### src/rtl/fetch_unit_if.sv
// -----------------------------------------------------------------------------
// fetch_unit_if
// Bundles the instruction-memory bus, the hazard/redirect controls and the
// IF/ID register outputs of the fetch stage.
//
// Signals:
//   imem_addr    fetch -> imem   instruction-memory address (current PC)
//   imem_rdata   imem  -> fetch  16-bit word at imem_addr, same-cycle read
//   stall        later -> fetch  hold request from the hazard unit
//   redirect     later -> fetch  branch taken / flush request
//   redirect_pc  later -> fetch  new PC when redirect=1
//   if_id_valid  fetch -> decode IF/ID holds a real instruction
//   if_id_instr  fetch -> decode first instruction word
//   if_id_opcode fetch -> decode if_id_instr[15:7]
//   if_id_imm    fetch -> decode second word of a two-word instruction, else 0
//   if_id_pc     fetch -> decode address of the first word
//
// Modports:
//   master  the fetch unit
//   slave   the environment (memory, hazard unit, decode)
// -----------------------------------------------------------------------------
interface fetch_unit_if #(
    parameter int ADDR_W = 32
);
    logic [ADDR_W-1:0] imem_addr;
    logic [15:0]       imem_rdata;
    logic              stall;
    logic              redirect;
    logic [ADDR_W-1:0] redirect_pc;
    logic              if_id_valid;
    logic [15:0]       if_id_instr;
    logic [8:0]        if_id_opcode;
    logic [15:0]       if_id_imm;
    logic [ADDR_W-1:0] if_id_pc;

    modport master (
        output imem_addr,
        input  imem_rdata,
        input  stall,
        input  redirect,
        input  redirect_pc,
        output if_id_valid,
        output if_id_instr,
        output if_id_opcode,
        output if_id_imm,
        output if_id_pc
    );

    modport slave (
        input  imem_addr,
        output imem_rdata,
        output stall,
        output redirect,
        output redirect_pc,
        input  if_id_valid,
        input  if_id_instr,
        input  if_id_opcode,
        input  if_id_imm,
        input  if_id_pc
    );
endinterface

### src/rtl/fetch_unit.sv
// -----------------------------------------------------------------------------
// fetch_unit
// Instruction fetch stage plus IF/ID register. Drives the instruction-memory
// address from the PC, assembles one- and two-word instructions and presents
// them to decode. LDM/LDD/STD carry a second (immediate) word; every other
// opcode is one word.
//
// Ports:
//   clk     system clock, rising edge
//   rst_n   synchronous active-low reset
//   bus     fetch_unit_if.master (imem bus, stall/redirect, IF/ID outputs)
//   fetch_count, bubble_count  (only with FETCH_PERF_CNT_EN) 32-bit counters
//
// Parameters:
//   ADDR_W        PC / instruction-memory address width
//   RESET_VECTOR  PC value loaded on reset
//
// Optional feature macro: FETCH_PERF_CNT_EN
//   When defined, fetch_count counts edges that load a valid instruction into
//   IF/ID and bubble_count counts bubbles caused by redirect or IMM entry.
// -----------------------------------------------------------------------------
module fetch_unit #(
    parameter int                ADDR_W       = 32,
    parameter logic [ADDR_W-1:0] RESET_VECTOR = '0
) (
    input  logic         clk,
    input  logic         rst_n,
    fetch_unit_if.master bus
`ifdef FETCH_PERF_CNT_EN
    ,
    output logic [31:0]  fetch_count,
    output logic [31:0]  bubble_count
`endif
);

    typedef enum logic {
        FIRST = 1'b0,
        IMM   = 1'b1
    } state_e;

    localparam logic [8:0] OP_LDM = 9'b0_0110_0010;
    localparam logic [8:0] OP_LDD = 9'b0_0110_0011;
    localparam logic [8:0] OP_STD = 9'b0_0110_0100;

    function automatic logic is_two_word(input logic [8:0] op);
        return (op == OP_LDM) || (op == OP_LDD) || (op == OP_STD);
    endfunction

    state_e            state_q, state_d;
    logic [ADDR_W-1:0] pc_q, pc_d;
    logic [15:0]       hold_q, hold_d;
    logic [ADDR_W-1:0] hold_pc_q, hold_pc_d;
    logic              valid_q, valid_d;
    logic [15:0]       instr_q, instr_d;
    logic [15:0]       imm_q, imm_d;
    logic [ADDR_W-1:0] if_pc_q, if_pc_d;
    logic              fetch_evt;
    logic              bubble_evt;

    always_comb begin
        state_d    = state_q;
        pc_d       = pc_q;
        hold_d     = hold_q;
        hold_pc_d  = hold_pc_q;
        valid_d    = valid_q;
        instr_d    = instr_q;
        imm_d      = imm_q;
        if_pc_d    = if_pc_q;
        fetch_evt  = 1'b0;
        bubble_evt = 1'b0;

        if (bus.redirect) begin
            // Flush: any half-assembled two-word instruction is dropped.
            pc_d       = bus.redirect_pc;
            state_d    = FIRST;
            valid_d    = 1'b0;
            bubble_evt = 1'b1;
        end else if (!bus.stall) begin
            pc_d = pc_q + ADDR_W'(1);
            case (state_q)
                FIRST: begin
                    if (is_two_word(bus.imem_rdata[15:7])) begin
                        hold_d     = bus.imem_rdata;
                        hold_pc_d  = pc_q;
                        state_d    = IMM;
                        valid_d    = 1'b0;
                        bubble_evt = 1'b1;
                    end else begin
                        instr_d   = bus.imem_rdata;
                        imm_d     = 16'h0000;
                        if_pc_d   = pc_q;
                        valid_d   = 1'b1;
                        fetch_evt = 1'b1;
                    end
                end
                IMM: begin
                    // The word on the bus now is data, never an opcode.
                    instr_d   = hold_q;
                    imm_d     = bus.imem_rdata;
                    if_pc_d   = hold_pc_q;
                    valid_d   = 1'b1;
                    state_d   = FIRST;
                    fetch_evt = 1'b1;
                end
                default: state_d = FIRST;
            endcase
        end
    end

    always_ff @(posedge clk) begin
        if (!rst_n) begin
            state_q   <= FIRST;
            pc_q      <= RESET_VECTOR;
            hold_q    <= '0;
            hold_pc_q <= '0;
            valid_q   <= 1'b0;
            instr_q   <= '0;
            imm_q     <= '0;
            if_pc_q   <= '0;
        end else begin
            state_q   <= state_d;
            pc_q      <= pc_d;
            hold_q    <= hold_d;
            hold_pc_q <= hold_pc_d;
            valid_q   <= valid_d;
            instr_q   <= instr_d;
            imm_q     <= imm_d;
            if_pc_q   <= if_pc_d;
        end
    end

    assign bus.imem_addr    = pc_q;
    assign bus.if_id_valid  = valid_q;
    assign bus.if_id_instr  = instr_q;
    assign bus.if_id_opcode = instr_q[15:7];
    assign bus.if_id_imm    = imm_q;
    assign bus.if_id_pc     = if_pc_q;

`ifdef FETCH_PERF_CNT_EN
    logic [31:0] fetch_cnt_q, fetch_cnt_d;
    logic [31:0] bubble_cnt_q, bubble_cnt_d;

    always_comb begin
        fetch_cnt_d  = fetch_cnt_q + {31'd0, fetch_evt};
        bubble_cnt_d = bubble_cnt_q + {31'd0, bubble_evt};
    end

    always_ff @(posedge clk) begin
        if (!rst_n) begin
            fetch_cnt_q  <= '0;
            bubble_cnt_q <= '0;
        end else begin
            fetch_cnt_q  <= fetch_cnt_d;
            bubble_cnt_q <= bubble_cnt_d;
        end
    end

    assign fetch_count  = fetch_cnt_q;
    assign bubble_count = bubble_cnt_q;
`else
    // Event strobes only feed the optional counters.
    logic unused_evt;
    assign unused_evt = fetch_evt ^ bubble_evt;
`endif

endmodule
### src/flat_wrapper.sv
// flat-port wrapper written by rule: the top's interface ports become plain ports
module fetch_unit_flat 
#(
    parameter int                ADDR_W       = 32,
    parameter logic [ADDR_W-1:0] RESET_VECTOR = '0
)
  (clk, rst_n, bus_imem_addr, bus_imem_rdata, bus_stall, bus_redirect, bus_redirect_pc, bus_if_id_valid, bus_if_id_instr, bus_if_id_opcode, bus_if_id_imm, bus_if_id_pc);
  fetch_unit_if #(.ADDR_W(ADDR_W)) bus_i ();
  input  logic clk;
  input  logic rst_n;
  output wire logic [$bits(bus_i.imem_addr)-1:0] bus_imem_addr;
  input wire logic [$bits(bus_i.imem_rdata)-1:0] bus_imem_rdata;
  input wire logic [$bits(bus_i.stall)-1:0] bus_stall;
  input wire logic [$bits(bus_i.redirect)-1:0] bus_redirect;
  input wire logic [$bits(bus_i.redirect_pc)-1:0] bus_redirect_pc;
  output wire logic [$bits(bus_i.if_id_valid)-1:0] bus_if_id_valid;
  output wire logic [$bits(bus_i.if_id_instr)-1:0] bus_if_id_instr;
  output wire logic [$bits(bus_i.if_id_opcode)-1:0] bus_if_id_opcode;
  output wire logic [$bits(bus_i.if_id_imm)-1:0] bus_if_id_imm;
  output wire logic [$bits(bus_i.if_id_pc)-1:0] bus_if_id_pc;
  assign bus_imem_addr = bus_i.imem_addr;
  assign bus_i.imem_rdata = bus_imem_rdata;
  assign bus_i.stall = bus_stall;
  assign bus_i.redirect = bus_redirect;
  assign bus_i.redirect_pc = bus_redirect_pc;
  assign bus_if_id_valid = bus_i.if_id_valid;
  assign bus_if_id_instr = bus_i.if_id_instr;
  assign bus_if_id_opcode = bus_i.if_id_opcode;
  assign bus_if_id_imm = bus_i.if_id_imm;
  assign bus_if_id_pc = bus_i.if_id_pc;
  fetch_unit #(.ADDR_W(ADDR_W), .RESET_VECTOR(RESET_VECTOR)) u_core (.clk(clk), .rst_n(rst_n), .bus(bus_i));
endmodule
### config.mk
export PLATFORM = asap7
export DESIGN_NAME = fetch_unit_flat
export DESIGN_NICKNAME = d
export VERILOG_FILES = /design/src/rtl/fetch_unit_if.sv /design/src/rtl/fetch_unit.sv /design/src/flat_wrapper.sv
export SDC_FILE = /design/constraint.sdc
export NUM_CORES = 1
export LEC_CHECK = 0
export BUFFER_PORTS_ARGS = -buffer_cell BUFx2_ASAP7_75t_R
export CORE_ASPECT_RATIO = 0.8
export CORE_MARGIN = 1.2
export CORE_UTILIZATION = 50
export CORNER = BC
export DETAILED_ROUTE_END_ITERATION = 8
export GPL_TIMING_DRIVEN = 0
export PLACE_DENSITY = 0.86
export SYNTH_ARGS = -nofsm -noshare
export SYNTH_HDL_FRONTEND = slang
export SYNTH_SLANG_ARGS = --single-unit
### constraint.sdc
# times in ps, capacitances in fF
create_clock -name clk -period 235 [get_ports clk]
set_input_delay 23.5 -clock clk [delete_from_list [all_inputs] [get_ports clk]]
set_output_delay 23.5 -clock clk [all_outputs]
set_load 5 [all_outputs]
---- After elaboration in Yosys (flattened, before gate mapping) ----
Index checks and enable logic that the tools add are counted.
operators by class
  add/subtract/negate cells ............... 1
  eq/ne operators ......................... 5
  mux-type cells .......................... 12
  bitwise logic cells ..................... 4
  reductions and logical operators ........ 5
operators by type and width
  cell                     number
  $mux W32                 3
  $pmux W16 S2             2
  $pmux W32 S2             1
  $add A32 B1 Y32 const B  1
  $mux W16                 2
  $eq A9 B7 Y1 const B     3
  $not A1 Y1               4
  $pmux W1 S2              2
  $reduce_and A4 Y1        1
  $reduce_and A3 Y1        1
  $logic_or A1 B1 Y1       2
  $mux W1                  2
  $ne A2 B1 Y1 const B     1
  $ne A2 B2 Y1 const B     1
  $reduce_or A2 Y1         1
word-level totals
  bits in registers ....................... 146
  input port bits ......................... 52
  logic and storage cells ................. 35

---- Depth between registers and ports, before layout ----
Gate-level depths: netlist (run 1).
  depth after elaboration ................. 5
  gate-level depth with buffers ........... 9
  gate-level depth less buffers ........... 6

---- Worst setup path after synthesis (run 1) ----
OpenSTA, ideal clock, no wires.
  path kind ............................... reg2reg
  start ................................... register u_core.state_q
  end ..................................... register u_core.hold_pc_q[10]
  setup time .............................. 15.3 ps
  arrival ................................. 207.9 ps
  slack ................................... 11.9 ps
  stages on the path, launching flop included .. 10
  path buffers ............................ 3
  clock period less this slack ............ 223.1 ps
  path through ............................ DFFHQNx1 BUFx4f NAND2x1 OR3x1 OR4x1 OR4x1 BUFx3 BUFx3 NAND2x1 OA211x2
on the way
  word-level cells in the longest chain between the ends .. 2
ends and longest elaborated chain
  what                                RTL line           RTL
  start: declaration                  fetch_unit.sv:49   state_e state_q, state_d;
  start signal: assignment            fetch_unit.sv:121  state_q <= state_d;
  $not A1 Y1 (no source line)         --
  $reduce_and A4 Y1 (no source line)  --
  end signal: assignment              fetch_unit.sv:124  hold_pc_q <= hold_pc_d;
  end: declaration                    fetch_unit.sv:52   logic [ADDR_W-1:0] hold_pc_q, hold_pc_d;
No other way between the ends.
A chain may end at the register's enable or synchronous reset.

---- Worst setup path after layout (run 1) ----
  start ................................... register u_core.state_q
  end ..................................... register u_core.hold_pc_q[30]
The elaborated chain is that of the path after synthesis.

==> metrics list, run 1 <==
- The flow ran to the end, and the final reports show no timing, DRC or antenna violations.
* Part of the total power dissipated in the clock network: 0.447
- Area of the multi-input gates: roughly 49 um^2
- The worst setup path is of the reg2reg kind.
- The worst path in the final design needs a cycle of approximately 230 ps, including I/O delays and setup.
* Die Y: ~15 um
* Worst min path class: in2reg
- The analysis attributes to net switching a power of roughly 0.00061 W.
- The number of buffers and inverters on the critical path is 3.
* Startpoint type of the worst setup path: flop
* M2 Resource Use GR: 0.266
* Number of remaining DRC errors: 0
- Total count of hold-check failures in the final report: 0
- In this run the power density over the cells is 19100 nW/um^2.
- Number of storage elements in the synthesis netlist: around 150
- The number of antenna diodes in the final layout is 0.
- Required @ worst endpoint: 288 ps
- The clock arrives with 4.32 ps of skew.
- XOR/XNOR Fraction of Synth Area: 0.0110
- Post-Synthesis Net Count: ~880
- Derived from the worst setup path, the maximum achievable clock frequency is around 4300 MHz.
* Number of maximum-capacitance violations: 0
* Worst Setup Slack, final: 2.06 ps
- Number of fillers in the final layout: approximately 940
* Global routing usage on M3: 0.221
- Library cell contributing the largest single delay on the critical path: DFFHQNx1_ASAP7_75t_R
- At the end of routability-driven placement, the weighted congestion stood at 0.590.
* Number of standard-cell rows in the floorplan: 46
- Pin count of the biggest net entering global routing: 17
- Counting every instance in the synthesized netlist gives 825.
* Post-placement worst setup slack: -2.69 ps
* Initial core utilization: 0.517
- In this run the clock root is driven by a BUFx4_ASAP7_75t_R.
* Register share of total power: 0.411
- Top cell type by total area after synthesis: DFFHQNx1_ASAP7_75t_R
* Post-DR vias/cell: 7.30
- Placement-stage cell area: roughly 120 um^2
- Total clock sinks: 146
* Number of stages on the worst hold path: 4
- Of the total synthesized cell area, the portion taken by full adders, half adders and majority gates is 0.
- Final Core Density: 0.655
* Count of TritonRoute iterations in the first routing pass: 4
- For this run, the total global-route usage over all layers was measured as 0.114.
- Across the VDD grid, the largest voltage drop is slightly above 6 mV.
* Number of cells on the critical path: 9
- RSZ-0062 raised after global routing: true
- The number of placed instances, taps included, is around 1.1k.
- Excluding fillers, the count of instances in the completed layout stands at about 1.2k.
- Sequential cell area: roughly 43 um^2
* Proportion of total power due to net switching: 0.247
- Dividing the final minimum period by the clock period gives 0.991.
- Transition at the pin with the smallest max-transition slack: about 64 ps
- Final antenna-violating net count: 0
* Leading cell type in the layout, fill and taps excluded: BUFx2_ASAP7_75t_R
- Worst path cell trace: BUFx6f > NAND2x1 > OR3x1 > OR4x1 > OR4x1 > BUFx6f > BUFx2 > NAND2x1 > OA211x2
* Top area cells in the synthesized netlist: DFFHQNx1_ASAP7_75t_R, OA211x2_ASAP7_75t_R, NAND2x1_ASAP7_75t_R, AO21x1_ASAP7_75t_R, NOR2x1_ASAP7_75t_R
- The synthesized netlist occupies a cell area of ~100 um^2.
- Wires add up to 2.67 mm.
* First-iteration detailed-routing DRC count: ~240
* Top cell family by delay on the critical path: simple AND/OR/NAND/NOR gates
- Counting cells, the worst reg-to-reg path comes to 9.
* Clock buffers created by TritonCTS: 17
- The largest single stage delay on the critical path is 39 ps.
* Main combinational cell family by area after synthesis: simple AND/OR/NAND/NOR gates
* Simple-gate portion of the synthesized area: 0.249
- Grt M4 use: 0.0384
- Buffers placed on the I/O ports in this run total 156.
* Commonest non-fill, non-tap cells in the layout: BUFx2_ASAP7_75t_R, DFFHQNx1_ASAP7_75t_R, NAND2x1_ASAP7_75t_R
- No sink is reached through more buffers than the 2 on the longest clock path.
* Clock tree from TritonCTS: built
- Combinational fraction of design power: 0.143
* Number of pins with negative max-slew slack in the final report: 0
- The number of setup buffers added after CTS is 0.
- The internal power of the cells totals 0.00186 W.
- In this run the most critical hold path is launched from bus_redirect_pc[29].
- Across all hold checks on the routed design, the worst slack comes to roughly 1.0 ps.
- Clock latency at the later pin of the worst-skew pair: 63 ps
- Tracing the worst setup path back leads to its startpoint at u_core.state_q.
- Library cells used by synthesis: 23
- Final net count: approximately 1.1k
* Worst endpoint data arrival time: about 290 ps
- Final design area excluding fillers: between 100 and 150 um^2
- The routed layout has 8701 vias.
- The first global-routing pass estimated ~4 mm of wire.
- Busiest grt layer: M2
- Top cell type's share of synthesized area: 0.418
- The number of global-route vias before repair came to just under 8k.
* Final HPWL from detailed placement: ~1.9 mm
* Number of warnings printed during yosys synthesis: 1
- Number of top-level pins: 158
- Standard cell core area: 197 um^2
- For this run, the register share of the synthesized area comes to 0.418.
- Remaining global-route overflow: 0
- The worst register-to-register path begins at u_core.state_q.
- Share of final-layout standard cells stronger than drive strength 1: 0.453
- In this run the mean area of a mapped cell was around 0.12 um^2.
* Syn-to-layout area delta: 26.6%
* Overall die area: roughly 280 um^2
* Crit end category: flop
- Post-detailed-route wirelength per cell: 2.24 um
- Setup violations remaining at the end of the flow were counted as 0.
* Clk slew on worst S/H paths: between 10 and 15 ps
* Worst slew slack as a fraction of its limit: 0.799
* Number of levels the H-tree was split into: 4
- The compound-gate portion of the synthesized area came to 0.224.
- In this run the static leakage power is between 80 and 90 nW.
* Maximum net fanout on the critical path: 7
- Die X-Extent: about 18 um
## area by class of cell
| cell class | count | area share |
|---|---|---|
| clock buffers | 30 | 0.0470 |
| clock inverters | 2 | 0.00136 |
| repair buffers | 243 | 0.137 |
| multi-input cells | 507 | 0.383 |
| flip-flops and latches | 146 | 0.330 |
| inverters | 104 | 0.0352 |
| plain buffers | 68 | 0.0460 |
| well taps | 92 | 0.0208 |
## worst paths after layout
check / endpoint / slack, ps
setup reg to reg: u_core.hold_pc_q[30] / 2
setup / recovery: u_core.hold_pc_q[30] / 2
hold reg to reg: u_core.hold_q[12] / 38
hold / removal: u_core.bus.imem_addr[29] / 1
## flip-flops by register name, indices dropped and copies added, names as in the netlist
name and flops:
u_core.bus.if_id_pc 32, u_core.bus.if_id_imm 16, u_core.bus.if_id_valid 1, u_core.hold_pc_q 32, u_core.state_q 1, u_core.hold_q 16, u_core.bus.imem_addr 32, u_core.bus.if_id_instr 16
## metrics by stage
| step | TNS [ps] | power [W] |
|---|---|---|
| 2_1_floorplan | 0 | 0.00126 |
| 3_3_place_gp | -22.0 | 0.00135 |
| 3_5_place_dp | -21.3 | 0.00136 |
| 4_1_cts | 0 | 0.00246 |
| 5_1_grt | -0.396 | 0.00251 |
| 6_report | 0 | 0.00247 |
## logic make-up (layout without fill, tap and decap cells)
logic type                Yosys count  in the layout
AOI/OAI and AO/OA                 216            216
xor gates and xnor gates            7              7
buffers and inverters             172            447
DFF                               146            146
and+or+nand+nor                   284            284
## metal layers
metal / routed length (um) / part of all wire / vias to the layer above
M1: - / - / 3297
M2: 923 / 0.35 / 4447
M3: 1230 / 0.46 / 816
M4: 406 / 0.15 / 141
M5: 105 / 0.039 / 0
M6: 0 / 0 / 0
M7: 0 / 0 / -
## tightest hold or removal path: cells and delay by family
family                 cells  cell delay [ps]
buffers and inverters      2               23
AOI/OAI and AO/OA          2               28
## what timing repair did
action,in CTS,in global routing
hold endpoints to repair,71,0
endpoints found under the setup margin,3,77
resized for setup,1,15
pin swaps,0,3
gates cloned,0,1
hold buffers,86,0
## synth_stat cells
| cell | instances |
|---|---|
| AND2x2_ASAP7_75t_R | 34 |
| AND3x1_ASAP7_75t_R | 29 |
| AO21x1_ASAP7_75t_R | 78 |
| AO22x1_ASAP7_75t_R | 5 |
| AO32x1_ASAP7_75t_R | 18 |
| AOI21x1_ASAP7_75t_R | 3 |
| BUFx2_ASAP7_75t_R | 53 |
| BUFx3_ASAP7_75t_R | 10 |
| BUFx4f_ASAP7_75t_R | 1 |
| BUFx6f_ASAP7_75t_R | 4 |
| DFFHQNx1_ASAP7_75t_R | 146 |
| INVx1_ASAP7_75t_R | 104 |
| NAND2x1_ASAP7_75t_R | 111 |
| NAND2x2_ASAP7_75t_R | 1 |
| NOR2x1_ASAP7_75t_R | 55 |
| OA211x2_ASAP7_75t_R | 94 |
| OA21x2_ASAP7_75t_R | 9 |
| OAI21x1_ASAP7_75t_R | 9 |
| OR2x2_ASAP7_75t_R | 8 |
| OR3x1_ASAP7_75t_R | 22 |
| OR4x1_ASAP7_75t_R | 15 |
| OR5x1_ASAP7_75t_R | 9 |
| XNOR2x2_ASAP7_75t_R | 7 |
## power groups by stage
stage	clock [W]	combinational [W]	sequential [W]
2_1_floorplan	0	0.000226	0.00104
5_1_grt	0.00113	0.000365	0.00101
4_1_cts	0.00109	0.000349	0.00101
3_3_place_gp	0	0.000314	0.00104
6_report	0.00110	0.000352	0.00101
3_5_place_dp	0	0.000317	0.00104
(Power assumes the default switching activity.)
==> inputs of run 2 (changes only) <==
Settings changed: CTS_CLUSTER_DIAMETER set to 20, HOLD_SLACK_MARGIN set to 5.0.
==> run 2 against run 1 <==
Sequential power about the same; maximum frequency rose by 0.26%; critical path depth is the same; routed wire length barely moved; clock power barely moved; cell area grew 0.97%; sequential cell count is the same; critical endpoint is now u_core.hold_pc_q[5]; largest power group unchanged; highest routed layer is now M6.
==> metrics list, run 2 (same netlist as run 1, synthesis figures left out) <==
- Total count of hold-check failures in the final report: 0 (unchanged)
- The number of buffers between clock root and the deepest sink is 2 (unchanged).
- Number of pins with negative max-slew slack in the final report: 0 (unchanged)
- The number of global-route vias before repair was 7905 (was 7909).
- Worst min path class: in2reg (unchanged)
- Critical path class: reg2reg (unchanged)
* Critical register-to-register path startpoint: u_core.state_q (unchanged)
- Die X-Extent: 18.4 um (unchanged)
- Final net count: 1152 (was 1139)
- Switching Power: 0.000608 W (was 0.000609 W)
* Proportion of total power due to net switching: 0.246 (was 0.247)
- The routability-driven placement congestion ratio came to 0.590 (unchanged).
- Initial core utilization: 0.517 (unchanged)
- The total of max-cap violations came to 0 (unchanged).
- The count of nets left with antenna violations after detail routing came to 0 (unchanged).
- The setup skew after layout was 3.62 ps (was 4.32 ps).
- The depth of the worst register-to-register path is 9 (unchanged).
- First-iteration detailed-routing DRC count: 268 (was 244)
- Internal power of the cells: 0.00186 W (about the same)
* Number of standard-cell rows in the floorplan: 46 (unchanged)
* Post-placement worst setup slack: -2.69 ps (unchanged)
- The most common cell after layout, fill and taps aside is BUFx2_ASAP7_75t_R (unchanged).
- Number of remaining DRC errors: 0 (unchanged)
* Sum of routed wire length over all layers: 2.67 mm (about the same)
* Most used cell along the critical path: BUFx6f_ASAP7_75t_R
* Number of top-level pins: 158 (unchanged)
* Antenna diodes: 0 (unchanged)
* Worst vdd rail ir drop: 6.12 mV (was 6.13 mV)
* Final cycle utilization of the critical path: 0.989 (was 0.991)
* Count of buffer and inverter cells on the critical path: 3 (unchanged)
- The final setup violation count is 0 (unchanged).
* Final Core Density: 0.661 (was 0.655)
- Peak clock frequency supported by timing: 4300 MHz (was 4290 MHz)
* Status: complete, no violations (unchanged)
- The detailed-routing iteration count for the pre-antenna-repair pass is 4 (unchanged).
- Clock tree from TritonCTS: built (unchanged)
- The end of the worst register-to-register path is u_core.hold_pc_q[5] (was u_core.hold_pc_q[30]).
- Remaining global-route overflow: 0 (unchanged)
- Reported leakage power: 85.4 nW (was 83.8 nW)
- Worst path cell trace: BUFx6f > NAND2x1 > OR3x1 > OR4x1 > OR4x1 > BUFx6f > BUFx6f > NAND2x1 > OA211x2 (was BUFx6f > NAND2x1 > OR3x1 > OR4x1 > OR4x1 > BUFx6f > BUFx2 > NAND2x1 > OA211x2).
- Library cell contributing the largest single delay on the critical path: DFFHQNx1_ASAP7_75t_R (unchanged)
- Transition at the pin with the smallest max-transition slack: 66.3 ps (was 64.3 ps)
- The sequential group share of total power was 0.411 (about the same).
- Post-detailed-route wirelength per cell: 2.22 um (was 2.24 um)
- Maximum net fanout on the critical path: 10 (was 7)
* Top cell family by delay on the critical path: simple AND/OR/NAND/NOR gates (unchanged)
- The clock group share of total power was 0.445 (was 0.447).
- Worst endpoint data arrival time: 286 ps (about the same)
- Worst Setup Slack, final: 2.67 ps (was 2.06 ps)
- The clock transition at the register clock pins on the worst setup and hold paths after CTS came to 12 ps (about the same).
- Commonest non-fill, non-tap cells in the layout: BUFx2_ASAP7_75t_R, DFFHQNx1_ASAP7_75t_R, NAND2x1_ASAP7_75t_R (unchanged).
- Clock latency at the later pin of the worst-skew pair: 62 ps (was 63 ps)
- The placeable core area is 197 um^2 (unchanged).
- Worst slew slack as a fraction of its limit: 0.793 (was 0.799)
- The post-detailed-placement half-perimeter wirelength was 1.94 mm (unchanged).
- Overall die area: 279 um^2 (unchanged)
- The relative contribution of combinational cells to total power was 0.144 (was 0.143).
- Clock buffers created by TritonCTS: 17 (unchanged)
- Crit end category: flop (unchanged)
* Pin count of the biggest net entering global routing: 17 (unchanged)
- The vertical die dimension is 15.2 um (unchanged).
- The via density per instance was 7.25 (was 7.30).
- End of the worst hold path: u_core.bus.if_id_instr[4] (was u_core.bus.imem_addr[29])
- Fin crit period: 232 ps (was 233 ps)
- The maximum level of the CTS H-tree was 4 (unchanged).
- Syn-to-layout area delta: 27.9% (was 26.6%)
- The kind of start point of the critical path was a flop (unchanged).
- Via total after detailed routing: 8740 (was 8701)
- The worst endpoint required time was 288 ps (about the same).
- The share of final-layout standard cells stronger than drive strength 1 is 0.461 (was 0.453).
- Number of stages on the worst hold path: 4 (unchanged)
* GR Util All Layers: 0.114 (about the same)
- The maximum cell stage delay along the critical path is 39 ps (about the same).
* Areal power density over the cells: 18900 nW/um^2 (was 19100 nW/um^2)
- R2R setup slack: 3 ps (was 2 ps)
* Clock root buffer master: BUFx4_ASAP7_75t_R (unchanged)
* Hold Startpoint: bus_imem_rdata[4] (was bus_redirect_pc[29])
- The clock sink count was 146 (unchanged).
* Port bufs: 156 (unchanged)
- Wire length of the first global-routing pass: 4.07 mm (about the same)
* Worst hold slack after final layout: 8.13 ps (was 1.04 ps)
## run 2: cell types whose count changed in the layout (fill, tap and decap cells not counted), sizes merged
cell	previous run	this run
BUF	341	354
## run 2: area by class of cell
class	count	area, um^2
fillers	922	66.8
multi-input cells	507	49.4
flip-flops and latches	146	42.6
repair buffers	256	18.7
plain buffers	68	6.18
clock buffers	30	6.07
inverters	104	4.55
well taps	92	2.68
clock inverters	2	0.175
## run 2: power by group through the flow
stage	logic, W	registers, W	clock network [W]
after floorplan	0.000226	0.00104	0
after global placement	0.000314	0.00104	0
after detailed placement	0.000317	0.00104	0
after CTS	0.000353	0.00101	0.00109
after global routing	0.000370	0.00101	0.00113
final	0.000356	0.00101	0.00110
## run 2: repair_timing
action,in CTS,in global routing
setup buffers,0,1
cloned,0,1
hold endpoints to repair,74,1
resized for setup,1,21
endpoints found under the setup margin,3,79
hold buffers,97,1
pin swaps,0,4
## run 2: routing by layer
metal | GRT usage | wire length, um
M2 | 0.267 | 956
M3 | 0.218 | 1230
M4 | 0.0375 | 372
M5 | 0.0339 | 114
M6 | 0 | 2
M7 | 0 | 0
## run 2: worst reg2reg max path, stage by stage, from the launching register on
cell and delay [ps]:
DFFHQNx1_ASAP7_75t_R 39, BUFx6f_ASAP7_75t_R 16, NAND2x1_ASAP7_75t_R 10, OR3x1_ASAP7_75t_R 22, OR4x1_ASAP7_75t_R 34, OR4x1_ASAP7_75t_R 31, BUFx6f_ASAP7_75t_R 19, BUFx6f_ASAP7_75t_R 23
NAND2x1_ASAP7_75t_R 12, OA211x2_ASAP7_75t_R 20
## run 2: worst max-delay path by stage
stage / startpoint / end / slack (ps) / cells past startpoint
6_report: u_core.state_q / u_core.hold_pc_q[5] / 3 / 9
5_1_grt: u_core.state_q / u_core.hold_pc_q[8] / -0.7 / 9
4_1_cts: u_core.state_q / u_core.hold_pc_q[16] / 0.8 / 9
3_5_place_dp: u_core.state_q / u_core.hold_pc_q[24] / -3 / 9
3_3_place_gp: u_core.state_q / u_core.hold_pc_q[24] / -2 / 9
2_1_floorplan: u_core.state_q / u_core.hold_pc_q[10] / 12 / 9
## run 2: per-stage QoR
step,total power (W),cells,cell area [um^2],TNS (ps)
5_1_grt,0.00251,1205,130,-1.29
6_report,0.00247,1205,130,0
2_1_floorplan,0.00126,825,102,0
3_3_place_gp,0.00135,1073,116,-22.0
4_1_cts,0.00246,1202,129,0
3_5_place_dp,0.00136,1073,116,-21.3
